`config.mk`:
```
export PLATFORM = asap7
export DESIGN_NAME = mole_sched
export DESIGN_NICKNAME = d
export VERILOG_FILES = /design/src/rtl/mole_sched.sv
export SDC_FILE = /design/constraint.sdc
export NUM_CORES = 1
export LEC_CHECK = 0
export BUFFER_PORTS_ARGS = -buffer_cell BUFx3_ASAP7_75t_R
export CAP_MARGIN = 40
export CORE_ASPECT_RATIO = 2
export CORE_UTILIZATION = 45
export CORNER = TC
export DETAILED_ROUTE_END_ITERATION = 12
export PLACE_DENSITY = 0.66
export RECOVER_POWER = 100
export SLEW_MARGIN = 30
export SYNTH_ARGS = -nofsm -noshare
export SYNTH_HDL_FRONTEND = slang
export SYNTH_SLANG_ARGS = --single-unit
```
`constraint.sdc`:
```
# times in ps, capacitances in fF
create_clock -name clk -period 570 [get_ports clk]
set_input_delay 57 -clock clk [delete_from_list [all_inputs] [get_ports clk]]
set_output_delay 57 -clock clk [all_outputs]
set_load 1 [all_outputs]
```
`src/rtl/mole_sched.sv`:
```
// Whack-a-mole game sequencer: LFSR mole pick, lit window, edge-detected hit/miss judging, score.
// Optional MOLE_SCHED_PENALTY_EN: a wrong-hole press in UP ends the round as a miss and costs a point.
module mole_sched #(
  parameter int         UP_CYCLES  = 8,
  parameter int         GAP_CYCLES = 4,
  parameter int         ROUNDS     = 10,
  parameter logic [4:0] LFSR_SEED  = 5'h1D
) (
  input  logic       clk,
  input  logic       rst,
  input  logic       start,
  input  logic [3:0] btn,
  output logic [3:0] mole,
  output logic [3:0] score,
  output logic       busy,
  output logic       game_over,
  output logic       hit_pulse,
  output logic       miss_pulse,
  output logic [1:0] dbg_state
);

  localparam int UW = (UP_CYCLES > 1) ? $clog2(UP_CYCLES) : 1;
  localparam int GW = (GAP_CYCLES > 1) ? $clog2(GAP_CYCLES) : 1;

  typedef enum logic [1:0] {
    S_IDLE = 2'd0,
    S_GAP  = 2'd1,
    S_UP   = 2'd2,
    S_DONE = 2'd3
  } state_t;

  state_t          r_state, w_state_nx;
  logic [4:0]      r_lfsr;
  logic [3:0]      r_btn_q;
  logic [1:0]      r_prev_idx, w_prev_nx;
  logic [GW-1:0]   r_gap_cnt, w_gap_nx;
  logic [UW-1:0]   r_up_cnt, w_up_nx;
  logic [3:0]      r_round_cnt, w_round_nx;
  logic [3:0]      r_mole, w_mole_nx;
  logic [3:0]      r_score, w_score_nx;
  logic            r_busy, w_busy_nx;
  logic            r_game_over, w_go_nx;
  logic            r_hit, w_hit_nx;
  logic            r_miss, w_miss_nx;

  logic [3:0]      w_edge;
  logic            w_in_up, w_hit, w_wrong, w_timeout, w_end, w_last;
  logic [1:0]      w_idx_raw, w_idx;
  logic [4:0]      w_lfsr_nx;

  assign w_edge    = btn & ~r_btn_q;
  assign w_in_up   = (r_state == S_UP);
  assign w_hit     = w_in_up && |(w_edge & r_mole);
`ifdef MOLE_SCHED_PENALTY_EN
  assign w_wrong   = w_in_up && !w_hit && |(w_edge & ~r_mole);
`else
  assign w_wrong   = 1'b0;
`endif
  assign w_timeout = w_in_up && !w_hit && !w_wrong && (r_up_cnt == '0);
  assign w_end     = w_hit | w_wrong | w_timeout;
  assign w_last    = ((r_round_cnt + 4'd1) == 4'(ROUNDS));

  // Avoid lighting the same hole twice in a row by stepping to the next one.
  assign w_idx_raw = r_lfsr[1:0];
  assign w_idx     = (w_idx_raw == r_prev_idx) ? w_idx_raw + 2'd1 : w_idx_raw;
  assign w_lfsr_nx = {r_lfsr[3:0], r_lfsr[4] ^ r_lfsr[2]};

  always_ff @(posedge clk or posedge rst) begin
    if (rst) begin
      r_state     <= S_IDLE;
      r_lfsr      <= LFSR_SEED;
      r_btn_q     <= 4'd0;
      r_prev_idx  <= 2'd3;
      r_gap_cnt   <= '0;
      r_up_cnt    <= '0;
      r_round_cnt <= 4'd0;
      r_mole      <= 4'd0;
      r_score     <= 4'd0;
      r_busy      <= 1'b0;
      r_game_over <= 1'b0;
      r_hit       <= 1'b0;
      r_miss      <= 1'b0;
    end else begin
      r_state     <= w_state_nx;
      r_lfsr      <= w_lfsr_nx;
      r_btn_q     <= btn;
      r_prev_idx  <= w_prev_nx;
      r_gap_cnt   <= w_gap_nx;
      r_up_cnt    <= w_up_nx;
      r_round_cnt <= w_round_nx;
      r_mole      <= w_mole_nx;
      r_score     <= w_score_nx;
      r_busy      <= w_busy_nx;
      r_game_over <= w_go_nx;
      r_hit       <= w_hit_nx;
      r_miss      <= w_miss_nx;
    end
  end

  always_comb begin
    w_state_nx = r_state;
    case (r_state)
      S_IDLE, S_DONE: if (start) w_state_nx = S_GAP;
      S_GAP:          if (r_gap_cnt == '0) w_state_nx = S_UP;
      S_UP:           if (w_end) w_state_nx = w_last ? S_DONE : S_GAP;
      default:        w_state_nx = S_IDLE;
    endcase
  end

  always_comb begin
    w_prev_nx  = r_prev_idx;
    w_gap_nx   = r_gap_cnt;
    w_up_nx    = r_up_cnt;
    w_round_nx = r_round_cnt;
    w_mole_nx  = r_mole;
    w_score_nx = r_score;
    w_busy_nx  = r_busy;
    w_go_nx    = r_game_over;
    w_hit_nx   = 1'b0;
    w_miss_nx  = 1'b0;
    case (r_state)
      S_IDLE, S_DONE: begin
        if (start) begin
          w_score_nx = 4'd0;
          w_round_nx = 4'd0;
          w_gap_nx   = GW'(GAP_CYCLES - 1);
          w_go_nx    = 1'b0;
          w_busy_nx  = 1'b1;
          w_mole_nx  = 4'd0;
        end
      end
      S_GAP: begin
        if (r_gap_cnt == '0) begin
          w_mole_nx = 4'b0001 << w_idx;
          w_prev_nx = w_idx;
          w_up_nx   = UW'(UP_CYCLES - 1);
        end else begin
          w_gap_nx = r_gap_cnt - 1'b1;
        end
      end
      S_UP: begin
        if (w_hit) begin
          w_score_nx = (r_score == 4'hF) ? 4'hF : r_score + 4'd1;
          w_hit_nx   = 1'b1;
        end else if (w_wrong) begin
          w_score_nx = (r_score == 4'd0) ? 4'd0 : r_score - 4'd1;
          w_miss_nx  = 1'b1;
        end else if (w_timeout) begin
          w_miss_nx  = 1'b1;
        end else begin
          w_up_nx    = r_up_cnt - 1'b1;
        end
        if (w_end) begin
          w_mole_nx  = 4'd0;
          w_round_nx = r_round_cnt + 4'd1;
          if (w_last) begin
            w_busy_nx = 1'b0;
            w_go_nx   = 1'b1;
          end else begin
            w_gap_nx  = GW'(GAP_CYCLES - 1);
          end
        end
      end
      default: ;
    endcase
  end

  assign mole       = r_mole;
  assign score      = r_score;
  assign busy       = r_busy;
  assign game_over  = r_game_over;
  assign hit_pulse  = r_hit;
  assign miss_pulse = r_miss;
  assign dbg_state  = r_state;

endmodule

```
==> impl_metrics.tcl, run 1 <==
set metrics [dict create \
    fin_crit_ps 327.3 \
    final_nets 225 \
    syn-instance-count 158 \
    holdCritPathClass "in -> reg" \
    critPathLaunchType "flop" \
    worst-path-buf-inv 1 \
    grt_max_degree 35 \
    clk_latency_ps 55 \
    wire_per_inst_microns 1.512 \
    setup_violations 0 \
    cts_resized 0 \
    areaGrowthSynthToFinish_pct 22.71 \
    setup_ws_ps 242.7 \
    relSlewSlack_pct 49.99 \
    n_antenna_cell 0 \
    path_clk_slew_ps 38 \
    cp.required_ps 605 \
    finalHoldViolCount 0 \
    totalWireLength_microns 443 \
    synth.top_cell.area_share_pct 53.67 \
    setup_tns_ps 0 \
    dieArea_sq_um 88.34 \
    rsz0062_at_grt "false" \
    status "completed" \
    cts_tree "built" \
    cts_inserted_buffers 5 \
    critPathArrivalTime_ps 363 \
    dpl.hpwl_microns 349.1 \
    dieHeight_microns 12.33 \
    yosysSeqAreaShare_pct 53.67 \
    pin_count 21 \
    gp_congestion 0.4910 \
    crit_fanout 11 \
    maxCapViolations 0 \
    synth_cell_types 34 \
    place_ws_ps 265.8 \
    synth_seq_cells 34 \
    dieWidth_microns 7.165 \
    nFillCells 302 \
    netlist_area_sq_um 24.01 \
    start_util_pct 46.86 \
    grt_pass1_vias 1624 \
    yosys.area.top_type "DFFASRHQNx1" \
    powerDensity_mw_per_mm2 6555 \
    post-route-period-util_pct 57.42 \
    post_drt_via_cell_ratio 5.461 \
    finalClockSkew_ps 7.224 \
    grt_pass1_wl_microns 725 \
    cts_max_level 2 \
    async_flop_share_pct 100.0 \
    max_freq_mhz 3055 \
    avgSynthCellArea_sq_um 0.1520 \
    worstSetupEndpointType "flop" \
    grt_overflow 0 \
    cpPeakStageDelay_ps 79 \
    worstPathCellList "INVx1 -> NAND2x1 -> OR4x1 -> NAND2x1 -> AO221x1" \
    power.leakage_uw 0.01921 \
    drtPass1Iterations 4 \
    cpMaxStageDelayCell "DFFASRHQNx1" \
    synth_warnings 1 \
    tightest_slew_ps 160.0 \
    drt_iter0_markers 57 \
    irDropWorstVdd_mv 2.529 \
    vias 1600 \
    yosys_most_used_dff "DFFASRHQNx1" \
    drive_gt1_share_pct 27.40 \
    holdWs_ps 14.00 \
    timing.critical_path.mode_cell "NAND2x1" \
    core_area_sq_um 51.25 \
    cts_sinks 34 \
    grtUsageTotal_pct 6.559 \
    cts_setup_buffers 0 \
    clk_path_buf_depth 2 \
    hold_buffers 4 \
    rows 37 \
    ant_nets 0 \
    clockRootBuffer "BUFx2" \
    critPathTopFamily "simple AND/OR/NAND/NOR gates" \
    portBuffers 20 \
    ys_top_cells_by_area "DFFASRHQNx1 (54%), INVx1 (4.6%), OR3x1 (3.6%)" \
    maxSlewViolCount 0 \
    critPathKind "reg -> reg" \
    drcViolationCount 0 \
    final_cell_mix "DFFASRHQNx1 (34), TIEHIx1 (34), BUFx2 (28), INVx1 (27), OR3x1 (10)" \
]
-- cells in the mapped netlist (2+ instances only) --
cell,number
INVx2,3
AOI21x1,4
NOR2x1,7
AND4x1,2
AND5x1,2
AO21x1,9
AND2x2,5
DFFASRHQNx1,34
BUFx2,3
OR4x1,7
AND3x1,6
NAND2x2,2
AO221x1,2
OAI22x1,2
OR3x1,10
OA21x2,8
AO33x2,2
INVx3,2
NAND2x1,3
OA211x2,3
INVx1,25
OAI21x1,5
-- final timing paths --
| kind | cells past startpoint | end | slack, ps | startpoint |
|---|---|---|---|---|
| setup / recovery | 5 | r_round_cnt[3] | 243 | dbg_state[1] |
| hold / removal | 2 | r_btn_q[3] | 14 | btn[3] |
| setup reg to reg | 5 | r_round_cnt[3] | 243 | dbg_state[1] |
| hold reg to reg | 1 | r_lfsr[4] | 48 | r_lfsr[3] |
| max in group asynchronous | 3 | r_prev_idx[1] | 441 | rst |
| min in group asynchronous | 3 | hit_pulse | 44 | rst |
-- kinds of logic (layout without fill, tap and decap cells) --
| group | Yosys count | count (layout) | synth area share (%) |
|---|---|---|---|
| compound gates | 38 | 38 | 17.73 |
| xor+xnor | 2 | 2 | 1.336 |
| buf+inv | 36 | 64 | 8.136 |
| flops | 34 | 34 | 53.67 |
| other cells | 1 | 34 | 0.1821 |
| simple gates | 47 | 47 | 18.94 |
-- registers in the layout, indices dropped and copies added, names as in the netlist --
register     cells
busy             1
dbg_state        2
game_over        1
hit_pulse        1
miss_pulse       1
mole             4
r_btn_q          4
r_gap_cnt        2
r_lfsr           5
r_prev_idx       2
r_round_cnt      4
r_up_cnt         3
score            4
-- worst reg2reg max path: stages, from the launching register on --
cell	delay, ps
DFFASRHQNx1	79
INVx1	38
NAND2x1	29
OR4x1	73
NAND2x1	52
AO221x1	38
-- area by class of cell --
cell class / instances / area [sq um] / area share [%]
Clock buffer: 5 / 0.3645 / 1.237
Clock inverter: 3 / 0.2479 / 0.8412
Inverter: 31 / 1.458 / 4.948
Multi-Input combinational cell: 87 / 9.010 / 30.58
Sequential cell: 34 / 12.89 / 43.74
Tap cell: 74 / 2.158 / 7.323
Tie cell: 34 / 1.487 / 5.047
Timing Repair Buffer: 25 / 1.852 / 6.284
-- through the flow --
step | area, sq um | cells | utilization (%) | power [uW]
finish | 29.47 | 293 | 57.50 | 193.2
global route | 29.47 | 293 | 57.50 | 201.6
CTS | 29.90 | 293 | 58.35 | 198.6
detailed placement | 29.00 | 281 | 56.59 | 161.2
global placement | 29.00 | 281 | 56.59 | 159.2
floorplan | 25.46 | 191 | - | 149.0
-- where the power goes --
group | switching (uW) | internal (uW)
Combinational | 43.1 | 31.7
Sequential | 14.4 | 66.9
Clock | 25.7 | 11.3
-- routing by layer --
| layer | part of all wire [%] | GRT usage [%] | routed length (microns) |
|---|---|---|---|
| M2 | 29 | 10.95 | 128 |
| M3 | 60 | 15.63 | 268 |
| M4 | 7.0 | 2.202 | 31 |
| M5 | 3.2 | 2.749 | 14 |
| M6 | 0 | 0 | 0 |
| M7 | 0 | 0 | 0 |
No activity file was read; power rests on OpenSTA's default activity.
==> inputs of run 2 (changes only) <==
--- a/config.mk
+++ b/config.mk
@@ -11,7 +11,7 @@
 export CORE_UTILIZATION = 45
 export CORNER = TC
 export DETAILED_ROUTE_END_ITERATION = 12
-export PLACE_DENSITY = 0.66
+export PLACE_DENSITY = 0.68
 export RECOVER_POWER = 100
 export SLEW_MARGIN = 30
 export SYNTH_ARGS = -nofsm -noshare
==> constraint.sdc (replaced) <==
# times in ps, capacitances in fF
create_clock -name clk -period 300 [get_ports clk]
set_input_delay 30 -clock clk [delete_from_list [all_inputs] [get_ports clk]]
set_output_delay 30 -clock clk [all_outputs]
set_load 1 [all_outputs]
==> run 2 against run 1 <==
  * Clock skew down 1.6 ps
  * Power up 110%
  * Hold slack worse by 5.7 ps
  * Via count up 6.3%
  * Non-clock buffer count up 12
  * Die area unchanged
  * Final cell count up 4.1%
  * Critical path type unchanged
  * Largest cell class unchanged
  * Highest routed layer unchanged
==> impl_metrics.tcl, run 2 (synthesized netlist as in run 1, its figures left out) <==
set metrics [dict create \
    critPathLaunchType "flop" \
    grt_pass1_vias 1674 \
    p_clk_share_pct 22.9 \
    worstSetupEndpointType "flop" \
    dpl.hpwl_microns 386 \
    critPathArrivalTime_ps 328 \
    share_comb_of_total_power_pct 39.8 \
    drive_gt1_share_pct 32.47 \
    clk_latency_ps 52 \
    grt_pass1_wl_microns 798 \
    critPathKind "reg -> reg" \
    dieHeight_microns 12.33 \
    cts_inserted_buffers 5 \
    dr_wl_m3_microns 300 \
    wl_m2_microns 147 \
    grt_overflow 0 \
    place_ws_ps 4.694 \
    cp.required_ps 345 \
    setup_ws_ps 17.13 \
    totalWireLength_microns 492 \
    dieArea_sq_um 88.34 \
    finalHoldViolCount 0 \
    areaGrowthSynthToFinish_pct 28.23 \
    cpMaxStageDelayCell "DFFASRHQNx1" \
    cpPeakStageDelay_ps 77 \
    holdCritPathClass "in -> async" \
    pin_count 21 \
    drtPass1Iterations 2 \
    power.leakage_uw 0.02101 \
    drt_iter0_markers 17 \
    wire_per_inst_microns 1.613 \
    maxSlewViolCount 0 \
    path_clk_slew_ps 32 \
    gp_congestion 0.5198 \
    rows 37 \
    m4_length_microns 27 \
    maxCapViolations 0 \
    powerDensity_mw_per_mm2 13380 \
    max_freq_mhz 3535 \
    worst-path-buf-inv 2 \
    largest_reg_flops 5 \
    cts_sinks 34 \
    ant_nets 0 \
    final_cell_mix "BUFx2 (35), DFFASRHQNx1 (34), TIEHIx1 (34), INVx1 (26), OR3x1 (10)" \
    cts_setup_buffers 0 \
    n_antenna_cell 0 \
    tightest_slew_ps 149.2 \
    multiInputGateArea_sq_um 9.083 \
    setup_violations 0 \
    critPathTopFamily "simple AND/OR/NAND/NOR gates" \
    top_register "r_lfsr" \
    drcViolationCount 0 \
    finalClockSkew_ps 5.599 \
    portBuffers 20 \
    crit_fanout 11 \
    power_switching_uw 160.9 \
    cts_tree "built" \
    switching_share_pct 39.05 \
    final_nets 237 \
    irDropWorstVdd_mv 4.534 \
    start_util_pct 46.86 \
    relSlewSlack_pct 53.38 \
    vias 1701 \
    clockRootBuffer "BUFx2" \
    core_area_sq_um 51.25 \
    intPower_uw 251.0 \
    grt_max_degree 16 \
    rsz0062_at_grt "false" \
    rrSetupSlack_ps 17 \
    cts_max_level 2 \
    fin_crit_ps 282.9 \
    dieWidth_microns 7.165 \
    final-seq-area_sq_um 12.89 \
    setup_tns_ps 0 \
    grtUsageTotal_pct 7.231 \
    final_common_cell "BUFx2" \
    clk_path_buf_depth 2 \
    worstPathCellList "INVx4 -> AO33x2 -> OR4x2 -> NAND2x1 -> BUFx2 -> OAI22x1" \
    post-route-period-util_pct 94.29 \
    status "completed" \
    nFillCells 301 \
    post_drt_via_cell_ratio 5.577 \
    p_seq_share_pct 37.3 \
]
-- run 2: final timing paths --
| check | from | endpoint | cells after the start |
|---|---|---|---|
| worst max register to register | mole[1] | r_round_cnt[1] | 6 |
| max in group asynchronous | rst | r_round_cnt[2] | 3 |
| worst max-delay path | mole[1] | r_round_cnt[1] | 6 |
| worst min register to register | r_lfsr[3] | r_lfsr[4] | 1 |
| min in group clk | btn[2] | r_btn_q[2] | 3 |
| worst min-delay path | rst | game_over | 2 |
-- run 2: repair_timing --
item,in CTS,in global routing
hold buffers,8,0
gates resized for setup,0,1
endpoints found under the hold margin,4,0
endpoints found under the setup margin,0,4
-- run 2: routing by layer --
metal,up-vias,global-route usage (%),share of wire (%)
M7,-,0,0
M1,647,-,-
M6,0,0,0
M3,88,17.46,61
M2,952,12.43,30
M5,0,2.749,3.5
M4,14,2.011,5.5
-- run 2: final cells by class --
type                            instances  area share, %
Sequential cell                        34          41.86
Multi-Input combinational cell         87          29.50
Timing Repair Buffer                   37          9.091
Tap cell                               74          7.008
Inverter                               31          4.830
Tie cell                               34          4.830
Clock buffer                            8          2.888
-- run 2: worst register-to-register path, stage delays in order, from the launching register on --
cell         delay [ps]
DFFASRHQNx1          77
INVx4                11
AO33x2               45
OR4x2                63
NAND2x1              34
BUFx2                34
OAI22x1              14
-- run 2: power groups by stage --
| stage | combinational [uW] | sequential (uW) | clock (uW) |
|---|---|---|---|
| final | 164 | 154 | 94.3 |
| after global routing | 172 | 156 | 98.3 |
| after CTS | 169 | 154 | 95.5 |
| after detailed placement | 167 | 158 | 0 |
| after global placement | 163 | 156 | 0 |
| after floorplan | 131 | 152 | 0 |
-- run 2: through the flow --
step | util [%] | total power (uW) | hold slack [ps] | cells | instance area (sq um)
final | 60.09 | 411.9 | 8.327 | 305 | 30.79
after floorplan | - | 283.1 | 19.62 | 191 | 25.46
after detailed placement | 57.95 | 324.3 | 34.87 | 289 | 29.70
after CTS | 60.82 | 418.5 | 6.370 | 305 | 31.17
after global routing | 60.09 | 426.4 | 6.256 | 305 | 30.79
after global placement | 57.95 | 319.9 | 34.86 | 289 | 29.70
==> inputs of run 3 (changes only) <==
--- a/config.mk
+++ b/config.mk
@@ -12,7 +12,7 @@
 export CORNER = TC
 export DETAILED_ROUTE_END_ITERATION = 12
 export PLACE_DENSITY = 0.68
-export RECOVER_POWER = 100
+export RECOVER_POWER = 50
 export SLEW_MARGIN = 30
 export SYNTH_ARGS = -nofsm -noshare
 export SYNTH_HDL_FRONTEND = slang
==> run 3 against run 2 <==
  * Final cell count unchanged
  * Largest cell class unchanged
  * Power grew 1.1%
  * Via count is 0.12% lower
==> impl_metrics.tcl, run 3 (synthesized netlist as in run 1, its figures left out) <==
set metrics [dict create \
    status "completed" \
    multiInputGateArea_sq_um 9.142 \
    grtUsageTotal_pct 7.231 \
    drtPass1Iterations 4 \
    portBuffers 20 \
    cp.required_ps 332 \
    maxCapViolations 0 \
    path_clk_slew_ps 32 \
    max_freq_mhz 3516 \
    final-seq-area_sq_um 12.89 \
    totalWireLength_microns 491 \
    r2r_start "mole[1]" \
    critPathArrivalTime_ps 317 \
    fin_crit_ps 284.4 \
    vias 1699 \
    crit_start "mole[1]" \
    tightest_slew_ps 149.3 \
    endpoint "r_round_cnt[2]" \
    relSlewSlack_pct 53.33 \
    grt_overflow 0 \
    finalHoldViolCount 0 \
    place_ws_ps 4.694 \
    final_cell_mix "DFFASRHQNx1 (34), TIEHIx1 (34), INVx1 (25), BUFx3 (22), BUFx2 (20)" \
    pin_count 21 \
    n_antenna_cell 0 \
    nFillCells 293 \
    wire_per_inst_microns 1.610 \
    irDropWorstVdd_mv 4.590 \
    critPathLaunchType "flop" \
    rsz0062_at_grt "false" \
    clockRootBuffer "BUFx2" \
    cts_max_level 2 \
    dpl.hpwl_microns 386 \
    top_register "r_lfsr" \
    grt_pass1_vias 1674 \
    p_total_uw 416.6 \
    crit_fanout 11 \
    utilization_pct 60.65 \
    setup_violations 0 \
    clk_latency_ps 52 \
    cts_setup_buffers 0 \
    dieHeight_microns 12.33 \
    cts_sinks 34 \
    cts_tree "built" \
    dieWidth_microns 7.165 \
    grt_max_degree 16 \
    gp_congestion 0.5198 \
    areaGrowthSynthToFinish_pct 29.45 \
    rows 37 \
    ant_nets 0 \
    core_area_sq_um 51.25 \
    grt_pass1_wl_microns 798 \
    cts_inserted_buffers 5 \
    post-route-period-util_pct 94.80 \
    critPathKind "reg -> reg" \
    holdCritPathClass "in -> async" \
    reg2reg_to "r_round_cnt[2]" \
    final_nets 237 \
    setup_tns_ps 0 \
    dieArea_sq_um 88.34 \
    power.leakage_uw 0.02204 \
    setup_ws_ps 15.60 \
    finalClockSkew_ps 5.594 \
    dpl.cell_count 289 \
    maxSlewViolCount 0 \
    post_drt_via_cell_ratio 5.570 \
    rrSetupSlack_ps 16 \
    reg2regPathDepth 5 \
    drive_gt1_share_pct 33.33 \
    worstSetupEndpointType "flop" \
    finalNonFillerCells 305 \
    powerDensity_mw_per_mm2 13400 \
    largest_reg_flops 5 \
    drcViolationCount 0 \
    clk_path_buf_depth 2 \
    drt_iter0_markers 50 \
    start_util_pct 46.86 \
]
## run 3: cell types whose count changed in the layout (fill, tap and decap cells not counted)
cell,before,now
BUFx2,35,20
INVx2,2,3
NAND2x1,4,3
NAND2x2,1,2
INVx1,26,25
BUFx3,7,22
## run 3: layout make-up
class,instances,share of cell area [%]
clock buffer,8,2.861
timing repair buffer,37,9.709
inverter,31,4.831
sequential,34,41.46
tie,34,4.784
tap,74,6.942
multi-input combinational,87,29.41
## run 3: where the power goes
| part | switching (uW) | internal [uW] | leakage, uW |
|---|---|---|---|
| clock network | 43.8 | 50.2 | 0.00106 |
| registers | 26.8 | 127 | 0.00543 |
| logic | 91.6 | 77.0 | 0.0156 |
| total | 162 | 254 | 0.0220 |
## run 3: through the flow
stage,cell area (sq um),hold slack [ps]
2_1_floorplan,25.46,19.62
3_3_place_gp,29.70,34.86
3_5_place_dp,29.70,34.87
4_1_cts,31.17,6.370
5_1_grt,31.08,6.256
6_report,31.08,8.584
## run 3: critical path, stage by stage, from the launching register on
cell	delay, ps
DFFASRHQNx1	77
INVx4	10
AO33x2	46
OR4x2	65
OA211x2	52
OAI22x1	14
## run 3: layer usage
metal / part of all wire, % / track usage, % / vias to the layer above / routed length (microns)
M2: 29 / 12.43 / 932 / 144
M7: 0 / 0 / - / 0
M4: 5.9 / 2.011 / 20 / 29
M5: 3.7 / 2.749 / 0 / 18
M6: 0 / 0 / 0 / 0
M1: - / - / 647 / -
M3: 61 / 17.46 / 100 / 298
## run 3: worst min-delay path by stage
stage / from / end / slack [ps] / depth (start not counted)
floorplan: btn[0] / r_btn_q[0] / 20 / 0
global placement: btn[1] / r_btn_q[1] / 35 / 1
detailed placement: btn[1] / r_btn_q[1] / 35 / 1
CTS: btn[1] / r_btn_q[1] / 6 / 3
global route: btn[2] / r_btn_q[2] / 6 / 3
finish: rst / busy / 9 / 2
## run 3: timing repair
action	CTS	global route
setup endpoints to repair	0	4
hold buffers	8	0
hold endpoints to repair	4	0
resized for setup	0	1
